**src/rtl/imem_arbiter.sv**
```systemverilog
// imem_arbiter: single owner of the byte-wide instruction memory port.
// It shares the port between 32-bit fetch reads and loader word writes.
// Each loader word is written as four consecutive byte writes.
// Optional feature macro: IMEM_ALIGN_CHK_EN. When it is defined, a misaligned
// fetch is granted but never read, and fetch_err pulses one cycle later.
//
//  state | meaning
//  IDLE  | arbitrate; the grant cycle (a fetch grant also issues mem_re)
//  RD    | read data returning; fetch_rvalid pulses
//  WR    | four byte writes, byte_cnt 0..3; ld_done on the last one
module imem_arbiter #(
    parameter int MEM_BYTES    = 1024,
    parameter int MAW          = 10,
    parameter int LD_BURST_MAX = 4
) (
    input  logic           clk,
    input  logic           rst,
    input  logic           fetch_req,
    input  logic [31:0]    fetch_addr,
    output logic           fetch_gnt,
    output logic           fetch_rvalid,
    output logic [31:0]    fetch_rdata,
    output logic           fetch_err,
    input  logic           ld_req,
    input  logic [31:0]    ld_addr,
    input  logic [31:0]    ld_wdata,
    output logic           ld_gnt,
    output logic           ld_done,
    output logic [MAW-1:0] mem_addr,
    output logic           mem_re,
    output logic           mem_we,
    output logic [7:0]     mem_wdata,
    input  logic [31:0]    mem_rdata
);

    localparam logic [1:0] IDLE = 2'd0;
    localparam logic [1:0] RD   = 2'd1;
    localparam logic [1:0] WR   = 2'd2;

    localparam int SCW = $clog2(LD_BURST_MAX + 1);
    localparam logic [SCW-1:0] STARVE_MAX = SCW'(LD_BURST_MAX);

    logic [1:0]     state;
    logic [1:0]     byte_cnt;
    logic [SCW-1:0] starve_cnt;
    logic [MAW-1:0] ld_addr_q;
    logic [31:0]    ld_wdata_q;
    logic [31:0]    rdata_q;
    logic           ld_win;
    logic           misal;
    logic [MAW-1:0] wr_addr;
    logic           unused_addr_hi;

    // Address bits above MAW alias onto the array.
    assign unused_addr_hi = ^{fetch_addr[31:MAW], ld_addr[31:MAW]};

`ifdef IMEM_ALIGN_CHK_EN
    assign misal = (fetch_addr[1:0] != 2'b00);
`else
    assign misal = 1'b0;
`endif

    // Arbitration and the combinational memory strobes.
    // Everything is forced low while rst is high so that all outputs read 0 during reset.
    always_comb begin
        ld_win       = ld_req && (!fetch_req || (starve_cnt < STARVE_MAX));
        fetch_gnt    = !rst && (state == IDLE) && fetch_req && !ld_win;
        ld_gnt       = !rst && (state == IDLE) && ld_win;
        mem_re       = fetch_gnt && !misal;
        mem_we       = !rst && (state == WR);
        fetch_rvalid = !rst && (state == RD);
        ld_done      = mem_we && (byte_cnt == 2'd3);
        wr_addr      = ld_addr_q + {{(MAW-2){1'b0}}, byte_cnt};
        mem_addr     = '0;
        mem_wdata    = 8'h00;
        if (mem_we) begin
            mem_addr  = wr_addr;
            mem_wdata = ld_wdata_q[{byte_cnt, 3'b000} +: 8];
        end else if (mem_re) begin
            mem_addr = fetch_addr[MAW-1:0];
        end
        // Read data goes straight through in the RD cycle and is held afterwards.
        fetch_rdata  = fetch_rvalid ? mem_rdata : rdata_q;
    end

    // FSM, request sampling and the byte counter.
    always_ff @(posedge clk or posedge rst) begin
        if (rst) begin
            state      <= IDLE;
            byte_cnt   <= 2'd0;
            ld_addr_q  <= '0;
            ld_wdata_q <= 32'h0;
            rdata_q    <= 32'h0;
        end else begin
            case (state)
                IDLE: begin
                    if (mem_re) begin
                        state <= RD;
                    end else if (ld_gnt) begin
                        state      <= WR;
                        byte_cnt   <= 2'd0;
                        ld_addr_q  <= ld_addr[MAW-1:0];
                        ld_wdata_q <= ld_wdata;
                    end
                end
                RD: begin
                    rdata_q <= mem_rdata;
                    state   <= IDLE;
                end
                WR: begin
                    byte_cnt <= byte_cnt + 2'd1;
                    if (byte_cnt == 2'd3) begin
                        state <= IDLE;
                    end
                end
                default: state <= IDLE;
            endcase
        end
    end

    // Count loader grants that overtook a waiting fetch; any fetch grant clears it.
    always_ff @(posedge clk or posedge rst) begin
        if (rst) begin
            starve_cnt <= '0;
        end else if (fetch_gnt) begin
            starve_cnt <= '0;
        end else if (ld_gnt && fetch_req && (starve_cnt != STARVE_MAX)) begin
            starve_cnt <= starve_cnt + 1'b1;
        end
    end

`ifdef IMEM_ALIGN_CHK_EN
    // Report a misaligned fetch one cycle after its grant.
    always_ff @(posedge clk or posedge rst) begin
        if (rst) begin
            fetch_err <= 1'b0;
        end else begin
            fetch_err <= fetch_gnt && misal;
        end
    end
`else
    assign fetch_err = 1'b0;
`endif

endmodule

```
**config.mk**
```make
export PLATFORM = ihp-sg13g2
export DESIGN_NAME = imem_arbiter
export DESIGN_NICKNAME = d
export VERILOG_FILES = /design/src/rtl/imem_arbiter.sv
export SDC_FILE = /design/constraint.sdc
export NUM_CORES = 1
export LEC_CHECK = 0
export ABC_CLOCK_PERIOD_IN_PS = 2300
export BUFFER_PORTS_ARGS = -buffer_cell sg13g2_buf_2
export CELL_PAD_IN_SITES_DETAIL_PLACEMENT = 0
export CELL_PAD_IN_SITES_GLOBAL_PLACEMENT = 2
export CORE_MARGIN = 25
export CORE_UTILIZATION = 30
export DETAILED_ROUTE_END_ITERATION = 8
export PLACE_DENSITY_LB_ADDON = 0.1
export SLEW_MARGIN = 20
export SYNTH_ARGS = -nofsm -noshare
export SYNTH_HDL_FRONTEND = slang
export SYNTH_SLANG_ARGS = --single-unit
```
**constraint.sdc**
```tcl
create_clock -name clk -period 2.3 [get_ports clk]
set_input_delay 0.23 -clock clk [delete_from_list [all_inputs] [get_ports clk]]
set_output_delay 0.23 -clock clk [all_outputs]
set_load 0.03 [all_outputs]
```
# Yosys cells after proc, flatten, opt, wreduce, memory -nomap -nowiden
# Index checks and enable logic that the tools add are counted.
op_classes:
  add_sub_neg: 3
  bitwise: 1
  order_cmp: 1
  n_shift: 1
  eq_ne: 8
  muxes: 13
  n_reduce_logical: 20
ops:
  columns: ["op", "count"]
  rows:
  - ["32-bit two-way mux", 1]
  - ["32-bit by 6-bit variable part select with 8-bit output", 1]
  - ["10-bit two-way mux", 2]
  - ["10-bit by 2-bit adder with 10-bit output", 1]
  - ["1-bit logical AND", 10]
  - ["2-bit two-way mux", 5]
  - ["8-bit two-way mux", 1]
  - ["2-bit case mux with 2 select lines", 2]
  - ["3-bit two-way mux", 2]
  - ["3-bit inequality test, second input constant", 2]
  - ["3-bit AND reduction", 2]
  - ["2-bit equality test, second input constant", 2]
  - ["2-bit inequality test, second input constant", 2]
  - ["2-bit nonzero test", 2]
  - ["3-bit by 1-bit adder with 3-bit output, second input constant", 1]
  - ["1-bit zero test", 3]
  - ["3-bit < comparator, second input constant", 1]
  - ["2-bit by 1-bit adder with 2-bit output, second input constant", 1]
  - ["2-bit by 1-bit equality test with 1-bit output, second input constant", 1]
  - ["2-bit zero test", 1]
  - ["2-bit by 1-bit inequality test with 1-bit output, second input constant", 1]
  - ["2-bit AND reduction", 1]
  - ["1-bit logical OR", 1]
  - ["1-bit inverter", 1]
word_totals:
  in_bits: 132
  output_inout_bits: 57
  register_bits: 81
  elab_cells: 53

# Logic depth before layout (Yosys ltp)
# Gate-level depths: netlist of run 1.
depth:
  word_depth: 8
  mapped_depth: 8
  depth_no_buf: 5

# Worst setup path before layout of run 1
# OpenSTA, ideal clock, no wires.
synth_path:
  path_kind: "input to output"
  startpoint: "input rst"
  endpoint: "output fetch_rdata[22]"
  path_stages: 5
  t_required_ps: 2070
  path_buffers: 2
  t_arrival_ps: 2138
  slack_ps: -68
  cell_sequence: "inv_1 -> and2_1 -> buf_4 -> buf_8 -> mux2_1"
synth_between:
  elab_chain_cells: 3
synth_rtl:
  columns: ["element", "line_no", "text"]
  rows:
  - ["start: declaration", "17", "input logic rst,"]
  - ["1-bit zero test (no source line)", null, null]
  - ["1-bit logical AND", "71", "fetch_rvalid = !rst && (state == RD);"]
  - ["via fetch_rvalid", "21", "output logic fetch_rvalid,"]
  - ["32-bit two-way mux", "83", "fetch_rdata = fetch_rvalid ? mem_rdata : rdata_q;"]
  - ["end: declaration", "22", "output logic [31:0] fetch_rdata,"]
# The timed path passes the listed nets, and every way through them passes these cells.

# Worst setup path in the final report of run 1
layout_path:
  startpoint: "register state[0]"
  endpoint: "output fetch_rdata[18]"
layout_between:
  elab_chain_cells: 3
layout_rtl:
  columns: ["element", "line_no", "text"]
  rows:
  - ["start: declaration", "43", "logic [1:0] state;"]
  - ["start signal: assignment", "89", "state <= IDLE;"]
  - ["start signal: assignment", "98", "state <= RD;"]
  - ["start signal: assignment", "100", "state <= WR;"]
  - ["2-bit by 1-bit equality test with 1-bit output", "71", null]
  - ["1-bit logical AND", "71", null]
  - ["32-bit two-way mux", "83", null]
# No other way between the ends.

==> results of run 1 <==
==> kinds of logic after synthesis <==
kind of cell	synth area share [%]
simple gates	9.260
other cells	0.09425
buf+inv	7.092
flops	51.53
compound gates	3.086
xor+xnor	0.9425
mux	27.99
==> worst max-delay path by stage <==
stage	cells after the start	end
final	5	fetch_rdata[18]
after global placement	5	fetch_rdata[26]
after detailed placement	5	fetch_rdata[26]
after floorplan	5	fetch_rdata[22]
after CTS	5	fetch_rdata[15]
after global routing	5	fetch_rdata[15]
==> registers in the layout, summed over array words and instances (netlist names) <==
register and cells:
byte_cnt 2, ld_wdata_q 32, rdata_q 32, ld_addr_q 10, state 2, starve_cnt 3
==> power by group through the flow <==
stage	registers [mW]	logic [mW]	clock network, mW
2_1_floorplan	3.01	1.52	0
3_3_place_gp	3.11	1.96	0
3_5_place_dp	3.11	1.97	0
4_1_cts	3.11	1.98	1.58
5_1_grt	3.16	2.10	1.63
6_report	3.10	1.92	1.54
==> final cells by class <==
| cell class | count | area, um2 |
|---|---|---|
| Sequential cell | 81 | 3968 |
| Fill cell | 1544 | 15080 |
| Inverter | 11 | 72.58 |
| Multi-Input combinational cell | 214 | 3179 |
| Timing Repair Buffer | 179 | 1559 |
| Clock buffer | 17 | 749.3 |
| Clock inverter | 15 | 81.65 |
| Tie cell | 1 | 7.258 |
==> tightest hold or removal path, stage by stage <==
cell and delay, ps:
sg13g2_buf_2 60, sg13g2_nand2_1 30, sg13g2_o21ai_1 40
==> metal layers <==
metal / vias up / routed length (um) / global-route usage [%]
Metal5: - / 6 / 0
Metal4: 2 / 37 / 0
Metal3: 10 / 8488 / 9.393
Metal2: 1341 / 9063 / 12.13
Metal1: 1616 / - / -
==> placed cells by master, fill, tap and decap left out, drive strengths merged <==
master,instances
or3,1
a21oi,3
mux2,102
nor2b,2
a22oi,1
xor2,1
mux4,8
nor2,4
buf,196
o21ai,15
or2,1
dfrbpq,81
and3,4
nand4,3
nand2,22
inv,26
and2,12
nor4,2
or4,5
a21o,5
nor3,5
nand3,14
tielo,1
xnor2,4
==> stage by stage <==
step                      area (um2)  cells  total power, mW  hold WS (ps)  setup slack, ps
final                           9616    518            6.558         96.57            326.0
after detailed placement        8785    486            5.087         289.9            561.8
after global routing            9616    518            6.889         82.05            113.3
after floorplan                 7702    332            4.527         272.3            576.8
after global placement          8785    486            5.078         294.2            569.8
after CTS                       9616    518            6.662         78.09            233.7
==> run summary, run 1 <==
The tools report the area of the die as 0.04419 mm2. The clock-pin slew on the worst setup and hold paths was 30 ps; the sequential area share after synthesis was 51.53%. The number of failing hold endpoints at the final stage was 0.

The tree built by TritonCTS fans out to 81 sinks. The dominant cell type by area after synthesis is sg13g2_dfrbpq_1. The repair_antennas step left the layout with diodes totalling 0.

Setup repair after global routing left no endpoint under its margin. The detailed-route DRC error count was 0; the net switching power was 1.684 mW. Starting utilization of the core area: 31.18%.

The Yosys warning count was 1; the number of nets with antenna violations after detailed routing was 0. The clock reaches the later pin of the worst-skew pair after 290 ps. For the final database, setup skew stands at 2.105 ps. After technology mapping, the gate count stands at 332. Cells fill 38.94% of the core in the end.

The well tap count is 0. In this run, post-CTS hold repair placed 0 buffers. The share of synthesized area in the top cell type comes to 51.53%. The tools report the global-route wire length before repair as 25,880 um. Yosys attributes the largest share of cell area to sg13g2_dfrbpq_1 52%, sg13g2_mux2_1 24%, sg13g2_mux4_1 4.0%, sg13g2_buf_16 2.4%, sg13g2_buf_8 2.1%. Most common cell in the netlist: sg13g2_mux2_1. During placement, the flow inserted port buffers numbering 143. The cell family contributing the most delay on the critical path is simple AND/OR/NAND/NOR gates.

STA classifies the critical path endpoint as an output pin. The max-fanout violation count was 1. The worst stage delay on the critical path works out to 310 ps.

The number of cells on the worst reg-to-reg path is 6. The endpoint of the lowest-slack register-to-register path is ld_wdata_q[23]. The worst hold path terminates at ld_addr_q[4]. After detailed routing, the number of vias per cell comes to 5.732.

Dividing total power by cell area gives a power density of 682.0 mW/mm2. The critical path contains buffers and inverters numbering 2 combined. Maximum buffer depth of the clock tree: 2. The routed design could run at a clock period as short as 1974 ps.

The violation count after the first detailed-route iteration is 83, and the share of power burned in combinational logic is 29.3%. Counting the buffers created by CTS gives 17. In this run the core area contains 41 standard-cell rows. Per-instance average area after synthesis: 23.19 um2.

For the worst endpoint required time, the log shows 2070 ps. Ranked by instance count, the synthesized netlist is headed by 102 x sg13g2_mux2_1, 81 x sg13g2_dfrbpq_1, 21 x sg13g2_nand2_1. The area overhead of the layout relative to synthesis was 24.88%.

The main flop type after synthesis is sg13g2_dfrbpq_1. In this run, the clock network consumes 23.4% of the power. The worst max-slew margin expressed relative to the limit was 82.83%; the number of H-tree branching levels was 4. TritonCTS built the clock tree.

The internal power consumption came out at 4.873 mW. The run gives 0.007700 mm2 as the synthesized area. In this run the worst path has a maximum fanout of 8. The maximum number of pins on one net before global-route repair was 17.

Adding up every negative setup slack in the final design gives 0 ps. For the number of distinct library cells after synthesis, the log shows 33. The routed design has 17,600 um of wire. The type of the worst min-delay path was in2reg.

For the number of vias after detailed routing, the log shows 2,969. The via count of the first global-routing pass is 3,492, and the leakage component of the power is 1007 nW. In the global route stage, overall resource usage came out at 5.320%.

Initial antenna violation count: 0. The tools report the worst reg2reg path startpoint as state[1]. Setup violations remaining at the end of the flow were counted as 0. At the end of routability-driven placement, the weighted congestion stood at 0.5244. Data on the critical path arrives at its endpoint at 1740 ps.

Share of final-layout standard cells stronger than drive strength 1: 32.24%. Kind of critical path: reg2out. Of the total power, registers draw 47.2%. The number of setup buffers added after CTS is 0. From left edge to right edge, the die measures 210.2 um. VDD sags by at most 4.142 mV. The count of final max-slew check failures is 0, and the detail-routed net length per standard cell is 33.97 um. The worst setup path is launched from a flip-flop. The height of the chip is 210.2 um. Of the total power, the share spent switching nets is 25.67%. Across the run, the number of max-cap violations was 0.

The final reports fail on max-fanout violations. The ratio of final minimum period to clock period is 85.83%. Tracing the worst setup path back leads to its startpoint at state[0]. At the pin with the least slew margin, the transition time is 430.5 ps. The worst hold path begins at ld_addr[4].

The wire-length estimate of the detail-placed layout is 14,180 um. Derived from the worst setup path, the maximum achievable clock frequency is 506.6 MHz. The worst hold path passes through 3 cells.

In this run, synthesis produced a sequential element count of 81. The flow ran to the end, but the final reports show violations. The total nets after synthesis is 464. The slowest cell on the critical path is sg13g2_nor2b_1. 189 I/O pins were placed. For the reg2reg setup slack, the log shows 790 ps.

The first TritonRoute pass finished after 4 iterations. The run gives 0 as the total overflow reported by the global router. Clock tree synthesis selected as its root buffer the cell sg13g2_buf_8. The number of resized instances in the post-cts repair step is 0, and the net count of the finished layout is 637. Walking the worst path, the cells encountered are nor2b_1, and2_1, buf_1, mux2_1, buf_2. The tools report the area of the core region as 0.02470 mm2.
(Power assumes the default switching activity.)
==> run 2, diff against run 1 <==
--- a/config.mk
+++ b/config.mk
@@ -5,12 +5,13 @@
 export SDC_FILE = /design/constraint.sdc
 export NUM_CORES = 1
 export LEC_CHECK = 0
+export ABC_AREA = 1
 export ABC_CLOCK_PERIOD_IN_PS = 2300
 export BUFFER_PORTS_ARGS = -buffer_cell sg13g2_buf_2
 export CELL_PAD_IN_SITES_DETAIL_PLACEMENT = 0
 export CELL_PAD_IN_SITES_GLOBAL_PLACEMENT = 2
 export CORE_MARGIN = 25
-export CORE_UTILIZATION = 30
+export CORE_UTILIZATION = 27
 export DETAILED_ROUTE_END_ITERATION = 8
 export PLACE_DENSITY_LB_ADDON = 0.1
 export SLEW_MARGIN = 20
==> run summary, run 2 <==
For this block, the initial DRC count from the detailed router was 107. The total CTS buffers was 17; the share of the core filled with cells in the final layout was 36.90%. In this run, post-CTS repair resized a total of 0 instances. The maximum number of pins on one net before global-route repair was 17; the highest ir drop seen on vdd was 4.251 mV. Of the available clock period, the critical path in the final layout requires 86.65%.

The number of H-tree branching levels is 4, and the area of the core region is 0.02591 mm2. The most common cell in the netlist is sg13g2_nor2_1. In this run the tightest slew margin relative to its limit is 78.60%. The design received a total of 0 well taps at floorplan. Detailed placement finished with a half-perimeter wire length of 14,710 um. The synthesized design spends more area on one cell type than any other, namely sg13g2_dfrbpq_1.

The first detailed-routing pass took 4 iterations. The later pin in the worst-skew pair is clocked with a latency of 300 ps. The power density of the placed cells was 656.7 mW/mm2; the starting utilization of the core area was 27.95%. After clock tree synthesis, the flow added hold-fix buffers numbering 0. The tools report the total nets after synthesis as 584. After detailed routing, the number of vias per cell comes to 5.335. The post-layout minimum cycle time is 1993 ps, and the count of final max-slew check failures is 0. For the number of setup buffers added after CTS, the log shows 0.

For the max-cap check violation count, the log shows 0. The run gives 1760 ps as the data arrival time of the critical path. The worst endpoint required time was 2070 ps. After routing the design area is 0.009560 mm2. In the synthesized netlist, the number of instances is 452. Derived from the worst setup path, the maximum achievable clock frequency is 501.8 MHz. STA classifies the critical path startpoint as a flip-flop. Ranked by instance count, the synthesized netlist is headed by 95 x sg13g2_nor2_1, 89 x sg13g2_a21oi_1, 81 x sg13g2_dfrbpq_1.

The signal on the critical path passes through nand2_2, o21ai_1, nand4_1, nor3_2, nand3_1, nand2b_1, nand3_1, nand2_1, buf_2. Total clock sinks: 81. The analysis attributes to cell leakage a power of 1072 nW. The tools report the detailed-route DRC error count as 0.

By instance count, the cell type seen most on the critical path is sg13g2_nand3_1. The top cell types in the final layout, fill and taps aside, are 145 x sg13g2_buf_2, 95 x sg13g2_nor2_1, 89 x sg13g2_a21oi_1. The area growth from synthesis to layout is 32.02%.

In the post-synthesis netlist, the biggest area contributors are sg13g2_dfrbpq_1 55%, sg13g2_a21oi_1 11%, sg13g2_nor2_1 9.5%, sg13g2_mux2_1 8.0%, sg13g2_inv_1 4.3%. The die is 213.8 um tall. Synthesis instantiated 22 different standard cells from the library. Setup violations remaining at the end of the flow were counted as 0. The via count of the first global-routing pass is 3,912, and the share of Yosys cell area claimed by the top area cell type is 54.80%. The most common library cell in the layout ignoring fill and taps was sg13g2_buf_2.

The type of element capturing the critical path is an output pin. The logs give 0 for the initial antenna violation count and 0.008729 mm2 for the cell area after placement. The share of final-layout standard cells stronger than drive strength 1 is 25.93%.

The global-route wire length before repair was 26,700 um; the number of nets with antenna violations after detailed routing was 0. TritonCTS built the clock tree. For this run, the leading register cell type out of synthesis is sg13g2_dfrbpq_1. In this run the horizontal extent of the chip is 213.8 um. The critical path is of the reg2out type.

For the final routed database, the setup TNS stands at 0 ps. The die covers 0.04570 mm2. Of all nets on the critical path, the largest fanout is 5. The number of vias after detailed routing is 3,457.

The flow ran to the end, but the final reports show violations. After floorplanning, the core was divided into 42 placement rows. For the total overflow reported by the global router, the log shows 0.

Global routing used 5.299% of the available tracks across all layers. The checks that failed: max-fanout violations. The synthesized netlist occupies a cell area of 0.007241 mm2. For this design, the slowest cell found on the critical path is sg13g2_nand4_1. Setup repair after global routing left no endpoint under its margin. Dividing the detail-routed wire length by the instance count gives 27.55 um.

At the pin with the least slew margin, the transition time is 536.6 ps. The final clock skew is 9.014 ps, and the Yosys warning count is 1. For the max-fanout violation count, the log shows 1.

The largest registers in the layout are ld_wdata_q x32, rdata_q x32, ld_addr_q x10. Input and output buffers added on the ports amount to 143. Type of the worst min-delay path: in2reg. The worst stage delay on the critical path is 330 ps, and the net count of the finished layout is 767. Routability-driven placement finished with a final weighted congestion of 0.5433. The run gives 54.80% as the sequential area share after synthesis.

Each instance of the synthesized netlist takes up on average 16.02 um2. Counting along the longest clock path gives a buffer depth of 2. Wires add up to 17,860 um. The post-synthesis register bit count works out to 81. In this run the clock root is driven by a sg13g2_buf_8. The I/O pin count was 189. The repair_antennas step left the layout with diodes totalling 0. After clock tree synthesis, the clock-pin slew on the worst setup and hold paths is 30 ps. The run gives 0 as the number of failing hold endpoints at the final stage.
[run 2: changes by cell type in the layout (fill, tap and decap cells not counted), moves of 8 or more]
cell	before	now
sg13g2_a21oi_1	3	89
sg13g2_a221oi_1	0	8
sg13g2_mux4_1	8	0
sg13g2_inv_1	23	71
sg13g2_and2_1	12	1
sg13g2_nor2_1	3	95
sg13g2_mux2_1	102	32
[run 2: metrics by stage]
stage | hold WS (ps) | setup WS [ps] | instances | power [mW]
after floorplan | 269.0 | 431.6 | 452 | 4.173
after global placement | 278.2 | 608.0 | 616 | 4.774
after detailed placement | 285.1 | 585.6 | 616 | 4.797
after CTS | 78.31 | 252.2 | 648 | 6.370
after global routing | 76.16 | 101.4 | 648 | 6.648
final | 107.6 | 307.1 | 648 | 6.279
[run 2: final timing paths]
path,from,to,slack [ps],cells past startpoint
worst max-delay path,ld_addr_q[0],mem_addr[9],310,9
worst min-delay path,mem_rdata[31],rdata_q[31],110,3
worst max register to register,state[1],ld_addr_q[0],1080,5
worst min register to register,starve_cnt[1],starve_cnt[1],290,2
max in group asynchronous,rst,rdata_q[14],1100,6
min in group asynchronous,rst,byte_cnt[1],210,2
[run 2: cell families (layout without fill, tap and decap cells)]
family                 Yosys count  in the layout  share of synthesized area (%)
multiplexers                    32             32                          8.018
buffers and inverters           84            280                          7.216
other                            1              1                         0.1002
AND/OR/NAND/NOR                136            136                          14.33
AO/OA/AOI/OAI                  117            117                          15.33
flip-flops                      81             81                          54.80
XOR/XNOR                         1              1                         0.2005
[run 2: where the power goes]
part / total [mW] / switching, mW / internal (mW)
logic: 1.74 / 1.03 / 0.709
registers: 3.00 / 0.217 / 2.78
clock network: 1.54 / 0.476 / 1.06
[run 2: layer usage]
layer | part of all wire, % | GRT usage (%) | wire length [um]
Metal5 | 0 | 0 | 0
Metal4 | 0.37 | 0 | 66
Metal3 | 47 | 9.025 | 8370
Metal2 | 53 | 12.51 | 9417
[run 2: layout make-up]
cell class / instances / area (um2)
Clock buffer: 17 / 749.3
Clock inverter: 15 / 81.65
Inverter: 57 / 312.1
Timing Repair Buffer: 191 / 1698
Tie cell: 1 / 7.258
Multi-Input combinational cell: 286 / 2743
Sequential cell: 81 / 3968
Fill cell: 1713 / 16350
[run 2: worst max-delay path, delay by kind of cell, from the launching register on]
kind,cells,cell delay [ps]
flip-flops,1,200
AO/OA/AOI/OAI,1,210
AND/OR/NAND/NOR,7,940
buffers and inverters,1,120
==> run 3, diff against run 2 <==
--- a/config.mk
+++ b/config.mk
@@ -13,7 +13,7 @@
 export CORE_MARGIN = 25
 export CORE_UTILIZATION = 27
 export DETAILED_ROUTE_END_ITERATION = 8
-export PLACE_DENSITY_LB_ADDON = 0.1
+export PLACE_DENSITY_LB_ADDON = 0.25
 export SLEW_MARGIN = 20
 export SYNTH_ARGS = -nofsm -noshare
 export SYNTH_HDL_FRONTEND = slang
==> run summary, run 3 (synthesized netlist as in run 2, its figures left out) <==
The count of final max-slew check failures was 0; the maximum buffer depth of the clock tree was 2. The largest fanout of any net on the critical path is 6, and the per-cell via count in the routed design is 5.300. The net count of the finished layout was 768.

I/O pin count: 189. The number of detailed-route iterations in the first pass is 4, and the maximum number of pins on one net before global-route repair is 17. The first global-routing pass estimated 25,380 um of wire. TritonCTS built the clock tree. In this run, the number of DRC markers left after iteration 0 of detailed routing was 107. The number of setup buffers added after CTS was 0.

Most common library cell in the layout ignoring fill and taps: sg13g2_buf_2. The area of the die is 0.04570 mm2, and the clock-pin slew on the worst setup and hold paths is 30 ps. The final critical path takes up 88.79% of the cycle.

Type of element capturing the critical path: an output pin. The final reports fail on max-fanout violations. Setup repair after global routing left no endpoint under its margin. The run gives 6.261 mW as the total design power. The startpoint identified for the worst hold timing path is ld_wdata[12].

0 antenna diodes ended up in the layout. The worst hold path passes through 3 cells. Summed over all nets, wire length on Metal3 after detailed routing comes to 8764 um. Headroom to the max-slew limit came out at 85.07%. Summed over all layers, the routed wires come to 17,120 um. TritonCTS created 17 clock buffers. The top cell types in the final layout, fill and taps aside, are 144 x sg13g2_buf_2, 95 x sg13g2_nor2_1, 89 x sg13g2_a21oi_1. The slowest stage of the critical path belongs to the cell sg13g2_nand4_1. Number of failing hold endpoints at the final stage: 0. The run gives 0 as the detailed-route DRC error count. STA classifies the critical path startpoint as a flip-flop. Clock skew on the completed layout was measured at 2.445 ps.

The post-layout minimum cycle time works out to 2042 ps. Once detail routing completed, the nets flagged for antenna violations numbered 0. The reg2reg setup slack was 940 ps; the worst hold slack was 118.6 ps. The detailed-routing wirelength on Metal2 was 8325 um.

For this design the ratio of total power to cell area is 657.9 mW/mm2. The signal on the critical path passes through nand2_2, o21ai_1, nand4_1, nor3_2, nand3_1, nand2b_1, nand3_1, nand2_1, buf_2. In this run, post-CTS repair resized a total of 0 instances. Worst reg2reg path startpoint: state[1]. The tree is rooted in a sg13g2_buf_8. Weighted congestion reported at the end of routability-driven placement: 0.5442. CTS saw 81 sinks.

The H-tree was split into 4 levels. Buffers placed on the I/O ports in this run total 143. The tightest min-delay check is of the in2reg type. In the final layout, the registers with the most flip-flops are ld_wdata_q x32, rdata_q x32, ld_addr_q x10.

The data arrival time of the critical path is 1810 ps. The flow ran to the end, but the final reports show violations. Of the cells placed in the final design, the portion with a size suffix greater than 1 is 25.27%. The dominant cell type by count on the critical path was sg13g2_nand3_1. At the later pin of the worst-skew pair, clock insertion delay measures 290 ps. The worst stage delay on the critical path was 330 ps; the timing-limited maximum frequency was 489.7 MHz. The depth of the most critical reg-to-reg path came out at 6. The flow inserted 0 tap cells. For the max-fanout violation count, the log shows 1. The HPWL after detailed placement is 14,220 um. For the cts-stage hold buffer count, the log shows 0. The run gives 1076 nW as the leakage component of the power. The height of the chip works out to 213.8 um. The worst-case IR drop observed on VDD is 7.387 mV. At the pin with the least slew margin, the transition time is 374.4 ps.

The via count of the first global-routing pass is 3,798. For the starting utilization of the core area, the log shows 27.95%. The tool flagged a number of max-cap violations equal to 0. Compared with the post-synthesis result, the final layout area differs by 31.42%.

Metal4 wire length: 32 um. The detail-routed net length per standard cell works out to 26.38 um. The endpoint of the lowest-slack register-to-register path is ld_wdata_q[2]. Summed over all failing endpoints, the final setup total negative slack is 0 ps.

Across every metal layer, demand over resource in global routing totals 4.959%. The width of the die is 213.8 um. The critical path is of the reg2out type.

The final setup violation count came out at 0. Initial antenna violation count: 0. The path with the worst hold slack has its endpoint at ld_wdata_q[12]. The routed layout has 3,440 vias. The initialized floorplan defines 42 standard-cell rows. The core region is 0.02591 mm2.

The worst endpoint required time is 2070 ps, and the total overflow reported by the global router is 0.
==> run 3: cell count changes in the layout (fill, tap and decap cells not counted) <==
cell / previous run / this run
sg13g2_buf_2: 145 / 144
sg13g2_buf_8: 4 / 1
sg13g2_buf_1: 43 / 48
==> run 3: layout make-up <==
class                      instances  area, um2
tie                                1      7.258
timing repair buffer             192       1655
clock inverter                    15      81.65
fill                            1694      16390
clock buffer                      17      749.3
inverter                          57      312.1
sequential                        81       3968
multi-input combinational        286       2743
==> run 3: worst max-delay path, delay by kind of cell (launching register included) <==
family | cells | cell delay [ps]
buffers and inverters | 1 | 110
flip-flops | 1 | 230
AO/OA/AOI/OAI | 1 | 220
AND/OR/NAND/NOR | 7 | 950
==> run 3: metrics by stage <==
step                cells  setup WS [ps]  utilization, %  cell area (um2)
finish                649          257.9           36.73             9517
CTS                   649          188.9           36.73             9517
global placement      617          554.5           33.52             8686
global route          649          12.87           36.73             9517
floorplan             452          431.6               -             7243
detailed placement    617          532.8           33.52             8686
==> run 3: per-layer routing <==
layer	GRT usage, %	part of all wire (%)
Metal2	10.61	49
Metal3	9.313	51
Metal4	0	0.19
Metal5	0	0
==> run 3: worst max-delay path by stage <==
stage	start	to	cells past startpoint
floorplan	rst	mem_addr[2]	5
global route	byte_cnt[0]	mem_addr[9]	9
global placement	byte_cnt[0]	mem_addr[8]	9
finish	byte_cnt[0]	mem_addr[9]	9
CTS	byte_cnt[0]	mem_addr[9]	9
detailed placement	byte_cnt[0]	mem_addr[9]	9
==> run 3: power by group <==
group | internal (mW) | switching [mW]
Sequential | 2.78 | 0.222
Combinational | 0.705 | 1.02
Clock | 1.06 | 0.470
